<file path="src/rtl/dcache_controller_if.sv">
// Block-wide main-memory port of the data cache.
// master = cache side, slave = memory side.
interface dcache_controller_if;
  logic [27:0]  mem_address;
  logic [127:0] mem_writedata;
  logic         mem_read_en;
  logic         mem_write_en;
  logic [127:0] mem_readdata;
  logic         mem_busywait;

  modport master (
    output mem_address,
    output mem_writedata,
    output mem_read_en,
    output mem_write_en,
    input  mem_readdata,
    input  mem_busywait
  );

  modport slave (
    input  mem_address,
    input  mem_writedata,
    input  mem_read_en,
    input  mem_write_en,
    output mem_readdata,
    output mem_busywait
  );
endinterface

</file>
<file path="src/rtl/dcache_controller.sv">
// Direct-mapped write-back write-allocate data cache
// between the MA stage and a 128-bit block memory.
module dcache_controller #(
  parameter int NUM_LINES = 8
) (
  input  logic        clk,
  input  logic        rst,
  input  logic [31:0] address,
  input  logic [31:0] writedata,
  input  logic [3:0]  mem_read,
  input  logic [2:0]  mem_write,
  output logic [31:0] readdata,
  output logic        busywait,
  dcache_controller_if.master mem
);
  localparam int INDEX_W = $clog2(NUM_LINES);
  localparam int TAG_W   = 28 - INDEX_W;

  typedef enum logic [1:0] {
    IDLE,
    WRITEBACK,
    FETCH,
    UPDATE
  } state_t;

  state_t state_q, state_d;

  logic [NUM_LINES-1:0] valid_q;
  logic [NUM_LINES-1:0] dirty_q;
  logic [TAG_W-1:0]     tag_q  [NUM_LINES];
  logic [127:0]         data_q [NUM_LINES];
  logic [127:0]         fill_q;

  logic [INDEX_W-1:0] idx;
  logic [TAG_W-1:0]   atag;
  logic               rd_req;
  logic               wr_req;
  logic               req;
  logic               hit;
  logic               store_hit;

  assign idx    = address[4 +: INDEX_W];
  assign atag   = address[31 -: TAG_W];
  assign wr_req = mem_write[2];
  assign rd_req = mem_read[3] & ~wr_req;
  assign req    = mem_read[3] | wr_req;
  assign hit    = valid_q[idx] &&
                  (tag_q[idx] == atag);
  assign store_hit = (state_q == IDLE) &&
                     wr_req && hit;

  always_comb begin
    state_d           = state_q;
    busywait          = 1'b0;
    mem.mem_read_en   = 1'b0;
    mem.mem_write_en  = 1'b0;
    mem.mem_address   = '0;
    mem.mem_writedata = '0;
    if (!rst) begin
      unique case (state_q)
        IDLE: begin
          busywait = req & ~hit;
          if (req && !hit)
            state_d = dirty_q[idx] ?
                      WRITEBACK : FETCH;
        end
        WRITEBACK: begin
          busywait          = 1'b1;
          mem.mem_write_en  = 1'b1;
          mem.mem_address   = {tag_q[idx], idx};
          mem.mem_writedata = data_q[idx];
          if (!mem.mem_busywait)
            state_d = FETCH;
        end
        FETCH: begin
          busywait        = 1'b1;
          mem.mem_read_en = 1'b1;
          mem.mem_address = address[31:4];
          if (!mem.mem_busywait)
            state_d = UPDATE;
        end
        UPDATE: begin
          busywait = 1'b1;
          state_d  = IDLE;
        end
        default: state_d = IDLE;
      endcase
    end
  end

  always_ff @(posedge clk) begin
    if (rst) begin
      state_q <= IDLE;
      valid_q <= '0;
      dirty_q <= '0;
    end else begin
      state_q <= state_d;
      if (state_q == UPDATE) begin
        valid_q[idx] <= 1'b1;
        dirty_q[idx] <= 1'b0;
      end else if (store_hit) begin
        dirty_q[idx] <= 1'b1;
      end
    end
  end

  // Store merge: lane shift selected by access size.
  logic [6:0]   wsh;
  logic [127:0] wmask;
  logic [127:0] wbits;

  always_comb begin
    wsh   = '0;
    wmask = '0;
    wbits = '0;
    unique case (1'b1)
      (mem_write[1:0] == 2'b00): begin
        wsh   = {address[3:0], 3'b000};
        wmask = 128'hFF << wsh;
        wbits = {120'b0, writedata[7:0]} << wsh;
      end
      (mem_write[1:0] == 2'b01): begin
        wsh   = {address[3:1], 4'b0000};
        wmask = 128'hFFFF << wsh;
        wbits = {112'b0, writedata[15:0]} << wsh;
      end
      default: begin
        wsh   = {address[3:2], 5'b00000};
        wmask = 128'hFFFF_FFFF << wsh;
        wbits = {96'b0, writedata} << wsh;
      end
    endcase
  end

  always_ff @(posedge clk) begin
    if (!rst) begin
      if (state_q == FETCH && !mem.mem_busywait)
        fill_q <= mem.mem_readdata;
      if (state_q == UPDATE) begin
        data_q[idx] <= fill_q;
        tag_q[idx]  <= atag;
      end else if (store_hit) begin
        data_q[idx] <= (data_q[idx] & ~wmask) |
                       (wbits & wmask);
      end
    end
  end

  logic [31:0] rword;
  logic [7:0]  rbyte;
  logic [15:0] rhalf;
  logic [31:0] rext;

  assign rword = data_q[idx][{address[3:2], 5'b0} +: 32];
  assign rbyte = rword[{address[1:0], 3'b0} +: 8];
  assign rhalf = rword[{address[1], 4'b0} +: 16];

  always_comb begin
    rext = rword;
    unique case (1'b1)
      (mem_read[2:0] == 3'b000):
        rext = {{24{rbyte[7]}}, rbyte};
      (mem_read[2:0] == 3'b001):
        rext = {{16{rhalf[15]}}, rhalf};
      (mem_read[2:0] == 3'b100):
        rext = {24'b0, rbyte};
      (mem_read[2:0] == 3'b101):
        rext = {16'b0, rhalf};
      default:
        rext = rword;
    endcase
  end

  assign readdata = (!rst && state_q == IDLE &&
                     rd_req && hit) ? rext : '0;
endmodule

</file>
<file path="src/flat_wrapper.sv">
// flat-port wrapper written by rule: the top's interface ports become plain ports
module dcache_controller_flat 
#(
  parameter int NUM_LINES = 8
)
  (clk, rst, address, writedata, mem_read, mem_write, readdata, busywait, mem_mem_address, mem_mem_writedata, mem_mem_read_en, mem_mem_write_en, mem_mem_readdata, mem_mem_busywait);
  dcache_controller_if mem_i ();
  input  logic clk;
  input  logic rst;
  input  logic [31:0] address;
  input  logic [31:0] writedata;
  input  logic [3:0] mem_read;
  input  logic [2:0] mem_write;
  output logic [31:0] readdata;
  output logic busywait;
  output wire logic [$bits(mem_i.mem_address)-1:0] mem_mem_address;
  output wire logic [$bits(mem_i.mem_writedata)-1:0] mem_mem_writedata;
  output wire logic [$bits(mem_i.mem_read_en)-1:0] mem_mem_read_en;
  output wire logic [$bits(mem_i.mem_write_en)-1:0] mem_mem_write_en;
  input wire logic [$bits(mem_i.mem_readdata)-1:0] mem_mem_readdata;
  input wire logic [$bits(mem_i.mem_busywait)-1:0] mem_mem_busywait;
  assign mem_mem_address = mem_i.mem_address;
  assign mem_mem_writedata = mem_i.mem_writedata;
  assign mem_mem_read_en = mem_i.mem_read_en;
  assign mem_mem_write_en = mem_i.mem_write_en;
  assign mem_i.mem_readdata = mem_mem_readdata;
  assign mem_i.mem_busywait = mem_mem_busywait;
  dcache_controller #(.NUM_LINES(NUM_LINES)) u_core (.clk(clk), .rst(rst), .address(address), .writedata(writedata), .mem_read(mem_read), .mem_write(mem_write), .readdata(readdata), .busywait(busywait), .mem(mem_i));
endmodule
</file>
<file path="config.mk">
export PLATFORM = asap7
export DESIGN_NAME = dcache_controller_flat
export DESIGN_NICKNAME = d
export VERILOG_FILES = /design/src/rtl/dcache_controller_if.sv /design/src/rtl/dcache_controller.sv /design/src/flat_wrapper.sv
export SDC_FILE = /design/constraint.sdc
export NUM_CORES = 2
export LEC_CHECK = 0
export BUFFER_PORTS_ARGS = -buffer_cell BUFx2_ASAP7_75t_R
export CAP_MARGIN = 20
export CORE_MARGIN = 1.2
export CORE_UTILIZATION = 40
export CORNER = BC
export CTS_BUF_LIST = BUFx8_ASAP7_75t_R
export DETAILED_ROUTE_END_ITERATION = 10
export PLACE_DENSITY = 0.64
export SLEW_MARGIN = 10
export SYNTH_ARGS = -nofsm -noshare
export SYNTH_HDL_FRONTEND = slang
export SYNTH_SLANG_ARGS = --single-unit
export TNS_END_PERCENT = 100
</file>
<file path="constraint.sdc">
# times in ps, capacitances in fF
create_clock -name clk -period 470 [get_ports clk]
set_input_delay 47 -clock clk [delete_from_list [all_inputs] [get_ports clk]]
set_output_delay 47 -clock clk [all_outputs]
set_load 0.5 [all_outputs]
</file>
# After elaboration in Yosys (flattened, before gate mapping)
# Memory sizes are Yosys's and may differ from the RTL's.
# Cells that the tools add are included.
# Widths: inputs -> output; s select.
# op_classes
order_cmp,2
eq_ne,11
n_shift,9
muxes,35
bitwise,15
n_reduce_logical,19
# op_table
cell,n
$pmux 128 s2,2
$mux 128,3
$and 128x128->128,2
$not 128->128,1
$or 128x128->128,1
$pmux 32 s4,1
$shiftx 128x8->32,1
$shl 16x7->128,1
$shl 16x7->128 const A,1
$shl 32x7->128,1
$shl 32x7->128 const A,1
$shl 8x7->128,1
$shl 8x7->128 const A,1
$pmux 28 s2,1
$mux 32,1
$shiftx 32x6->16,1
$shiftx 32x6->8,1
$mux 28,1
$eq 25x25->1,1
$mux 8,2
$or 8x8->8,2
$mux 1,15
$logic_and 1x1->1,9
$and 8x8->8,1
other kinds (24),39
# word_totals
ff_bits,146
ramBits,1224
inputBits,202
output_inout_bits,191
wordCells,97
mem_count,2
# memory_table
memory,words,width,rd,rd_clocked_by_memory_dff,wr,line,source
u_core.data_q,8,128,1,0,1,dcache_controller.sv:31,logic [127:0] data_q [NUM_LINES];
u_core.tag_q,8,25,1,0,1,dcache_controller.sv:30,logic [TAG_W-1:0] tag_q [NUM_LINES];

# Longest topological paths before layout
# logic_depth
depth_word,9
mapped_depth,17
mapped_depth_nobuf,10

# Least setup slack after synthesis
# Ideal clock, no wire load.
# synth_path
path_type,input to output
from,in address[4]
to,out readdata[0]
t_arrival_ps,358.4
t_required_ps,423.0
slack_ps,64.6
stages,15
path_buffers,7
cell_sequence,BUFx6f > BUFx2 > BUFx2 > BUFx3 > OR3x1 > BUFx2 > BUFx2 > BUFx2 > OAI22x1 > OR4x1 > AO21x1 > AOI211x1 > AOI21x1 > AO32x1 > OA21x2
# synth_via
elab_chain_cells,5
elab_cells_between_ends,12
classes_between,eq/ne: 1; shift: 3; mux: 4; reduce/logical: 2; memory: 2
# synth_rtl
item,line,source
"start, declared",flat_wrapper.sv:10,input logic [31:0] address;
"$mem_v2 8x128, or another cell as far along",n/a,
"$shiftx 128x8->32, or another cell as far along",dcache_controller.sv:154,"assign rword = data_q[idx][{address[3:2], 5'b0} +: 32];"
"$shiftx 32x6->16, or another cell as far along",dcache_controller.sv:156,"assign rhalf = rword[{address[1], 4'b0} +: 16];"
$pmux 32 s4 / $logic_and 1x1->1 (equally long branches),"dcache_controller.sv:160, dcache_controller.sv:175",
$mux 32 *,dcache_controller.sv:175,rd_req && hit) ? rext : '0;
"end, declared",flat_wrapper.sv:14,output logic [31:0] readdata;
# Mark *: on every way between the ends. The rest lies on a longest branch, timed or not. The select of a mux whose other input is x is not followed.

# Worst setup path after layout
# layout_path
from,in address[4]
to,out readdata[13]
# The elaborated chain is that of the path after synthesis.

==> results.yml <==
critical_path:
  crit_type: "in -> out"
  end_kind: "output pin"
  cp_slowest_cell: "OR4x1"
  crit_family: "buffers and inverters"
  cpMostUsedCell: "BUFx6f"
  critPathBufInv: 6
  critPathRequiredTime_ps: 423
  arrival_ps: 422
  cp-start-kind: "input pin"
  crit_chain: "BUFx3, BUFx12f, BUFx6f, NAND3x2, BUFx6f, BUFx6f, OAI22x1, OR4x1, OR2x2, OA211x2, OR3x1, AND2x2, AO21x1, OA211x2, BUFx2"
  cp_max_fo: 27
  critPathMaxStageDelay_ps: 35
clock_tree:
  postCtsSetupBuffers: 0
  clk_latency_ps: 89
  cts-root-buf: "BUFx8"
  htree_levels: 4
  path_clk_slew_ps: 11
  cts_buffers: 162
  cts_sinks: 1370
  clockBufferDepth: 3
  cts_tree: "built"
timing:
  setup_ws_ps: 1.41
  period_share: 0.997
  slew_headroom: 0.357
  clock.fmax_ghz: 2.13
  period_needed_ps: 469
  worstMarginPinSlew_ps: 206
  tns_ps: 0
  setup_viol: 0
  finalMaxSlewViolations: 0
  rsz0062_at_grt: "no"
  finClkSkew_ps: 10.2
  finalHoldViolations: 0
drt:
  wl_m4_um: 4940
  routed_wl_um: 31100
  drtPass1Iterations: 4
  drtIter0Drc: 1614
  drc: 0
  final_antenna_net_count: 0
  vias_per_cell: 8.78
  dr_wl_m3_um: 14000
  wl_m2_um: 11000
  wl_per_cell_um: 3.65
  route.vias.total: 74700
hold_path:
  hp-class: "in -> reg"
logic_synthesis:
  synthSimpleGateAreaFrac: 0.214
  syn-num-nets: 7137
  syn_area_per_cell_um2: 0.138
  ys_async_sr_fraction: 0
  synth_comb_area_leader: "compound AO/OA/AOI/OAI gates"
  synth_flop_cell: "DFFHQNx1"
  synthAdderAreaFrac: 0
  synth_cells: 6935
  ys_seq_area_frac: 0.418
  synth_compound_area_frac: 0.299
  synth_seq_cells: 1370
  synth_xor_area_frac: 0.00369
  yosys_warnings: 1
  synth_area_um2: 956
  ys_types: 42
pwr:
  power.leakage_nw: 738
  peakVddDrop_v: 0.00798
  power.density_nw_per_um2: 18700
  internal-power_mw: 14.0
  seqPwrFrac: 0.470
  switching_share: 0.307
  p_comb_frac: 0.340
  clockPowerShare: 0.190
  p_sw_mw: 6.21
cells_and_area:
  diodes: 0
  final_common_cell: "DFFHQNx1"
  postLayoutCoreUtil: 0.455
  stdcell_count: 8516
  final_cell_mix: "DFFHQNx1, NAND2x1, OA21x2, BUFx2, AO21x1"
  nets: 8145
  drive_gt1_frac: 0.453
  final_area_um2: 1080
  synthToLayoutAreaGrowth_pct: 12.9
  fillers: 11100
floorplan:
  pin_count: 393
  die_x_um: 51.3
  die_area_um2: 2630
  core_um2: 2370
  initial_utilization: 0.403
  chipHeight_um: 51.3
  rows: 180
place:
  place_ws_ps: 14.8
  io_buffer_count: 392
  placed_area_um2: 990
  detailed_place_hpwl_um: 22000
  place_inst: 7615
  gp_congestion: 0.650
outcome:
  status: "complete, no violations"
global_routing:
  grtUsageTotal: 0.136
  grt_max_degree: 89
  grt_pass1_vias: 63800
  grt_pass1_wl_um: 42900
  overflow: 0
run:
  cap_violations: 0
## per-stage QoR
step,hold slack [ps],total power [mW]
2_1_floorplan,43.1,14.9
3_3_place_gp,44.1,16.0
3_5_place_dp,44.2,16.0
4_1_cts,0.371,20.1
5_1_grt,7.30,20.7
6_report,18.8,20.2
## Yosys cell counts (2+ instances only)
| library cell | instances | area (um2) |
|---|---|---|
| NAND2x1 | 1269 | 111 |
| AO222x2 | 88 | 15.4 |
| OAI21x1 | 12 | 1.40 |
| OR4x1 | 104 | 10.6 |
| OA222x2 | 5 | 0.875 |
| OR5x1 | 6 | 0.700 |
| OAI22x1 | 341 | 49.7 |
| OA33x2 | 7 | 1.02 |
| OA22x2 | 133 | 19.4 |
| AO22x1 | 31 | 4.07 |
| OA211x2 | 116 | 13.5 |
| OR2x2 | 54 | 4.72 |
| BUFx6f | 19 | 2.77 |
| BUFx3 | 100 | 8.75 |
| INVx2 | 2 | 0.117 |
| AO221x1 | 6 | 0.875 |
| INVx1 | 110 | 4.81 |
| AO211x2 | 7 | 1.63 |
| OR3x1 | 68 | 5.95 |
| AND5x1 | 15 | 1.75 |
| AND3x1 | 46 | 4.02 |
| AO21x1 | 496 | 43.4 |
| NAND3x1 | 23 | 3.69 |
| NAND2x2 | 2 | 0.292 |
| AOI211x1 | 2 | 0.350 |
| BUFx12f | 56 | 14.7 |
| OA21x2 | 1225 | 125 |
| DFFHQNx1 | 1370 | 399 |
| AO32x1 | 40 | 4.67 |
| AND2x2 | 271 | 23.7 |
| AND4x1 | 16 | 1.63 |
| OA31x2 | 3 | 0.656 |
| AOI21x1 | 25 | 2.92 |
| BUFx2 | 423 | 30.8 |
| XOR2x2 | 13 | 2.08 |
| NOR3x1 | 10 | 1.60 |
| XNOR2x2 | 9 | 1.44 |
| NOR2x1 | 401 | 35.1 |
| BUFx4f | 8 | 0.933 |
## power groups by stage
stage	sequential (mW)	combinational, mW	clock (mW)
floorplan	9.42	5.46	0
finish	9.50	6.88	3.84
global placement	9.62	6.36	0
detailed placement	9.63	6.41	0
global route	9.59	7.11	3.98
CTS	9.48	6.80	3.83
## path summary, 6_finish.rpt
path / start / to / slack (ps) / depth (start not counted)
max: address[4] / readdata[13] / 1 / 15
min: address[21] / u_core.tag_q[5][14]$_DFFE_PP_ / 19 / 4
max reg2reg: u_core.tag_q[1][17]$_DFFE_PP_ / u_core.data_q[2][97]$_DFFE_PP_ / 77 / 12
min reg2reg: u_core.data_q[6][115]$_DFFE_PP_ / u_core.data_q[6][115]$_DFFE_PP_ / 45 / 2
## layout make-up
class | count | area (um2) | area share
sequential | 1370 | 399 | 0.370
multi-input combinational | 4847 | 495 | 0.458
tap | 451 | 13.2 | 0.0122
inverter | 112 | 4.99 | 0.00462
clock buffer | 216 | 37.8 | 0.0350
timing repair buffer | 1450 | 123 | 0.114
clock inverter | 70 | 6.50 | 0.00602
## state kept, by name (all words and copies together), names as in the netlist
register and count:
u_core.data_q 1024, u_core.tag_q 200, u_core.fill_q 128, u_core.dirty_q 8, u_core.valid_q 8, u_core.state_q 2
## worst min-delay path: cells and delay by family
family / cells / cell delay, ps
buffers and inverters: 3 / 50
AO/OA/AOI/OAI: 1 / 18
## routing by layer
layer / vias up / part of all wire / track usage
M7: - / 0.00093 / 0.000947
M6: 8 / 0.0021 / 0.000910
M5: 47 / 0.034 / 0.0309
M4: 809 / 0.16 / 0.0692
M3: 5828 / 0.45 / 0.257
M2: 41800 / 0.36 / 0.311
M1: 26200 / - / -
## kinds of logic after synthesis
kind of cell	count (synthesis)
buffers and inverters	718
flip-flops	1370
XOR/XNOR	22
AND/OR/NAND/NOR	2285
AO/OA/AOI/OAI	2540
## what timing repair did
action                                  4_1_cts  5_1_grt
hold endpoints to repair                    335        0
endpoints found under the setup margin       26        4
pin swaps                                     0        0
hold buffers                                615        0
gates cloned                                  0        0
gates resized for setup                       2        4
No activity file was read; power rests on OpenSTA's default activity.
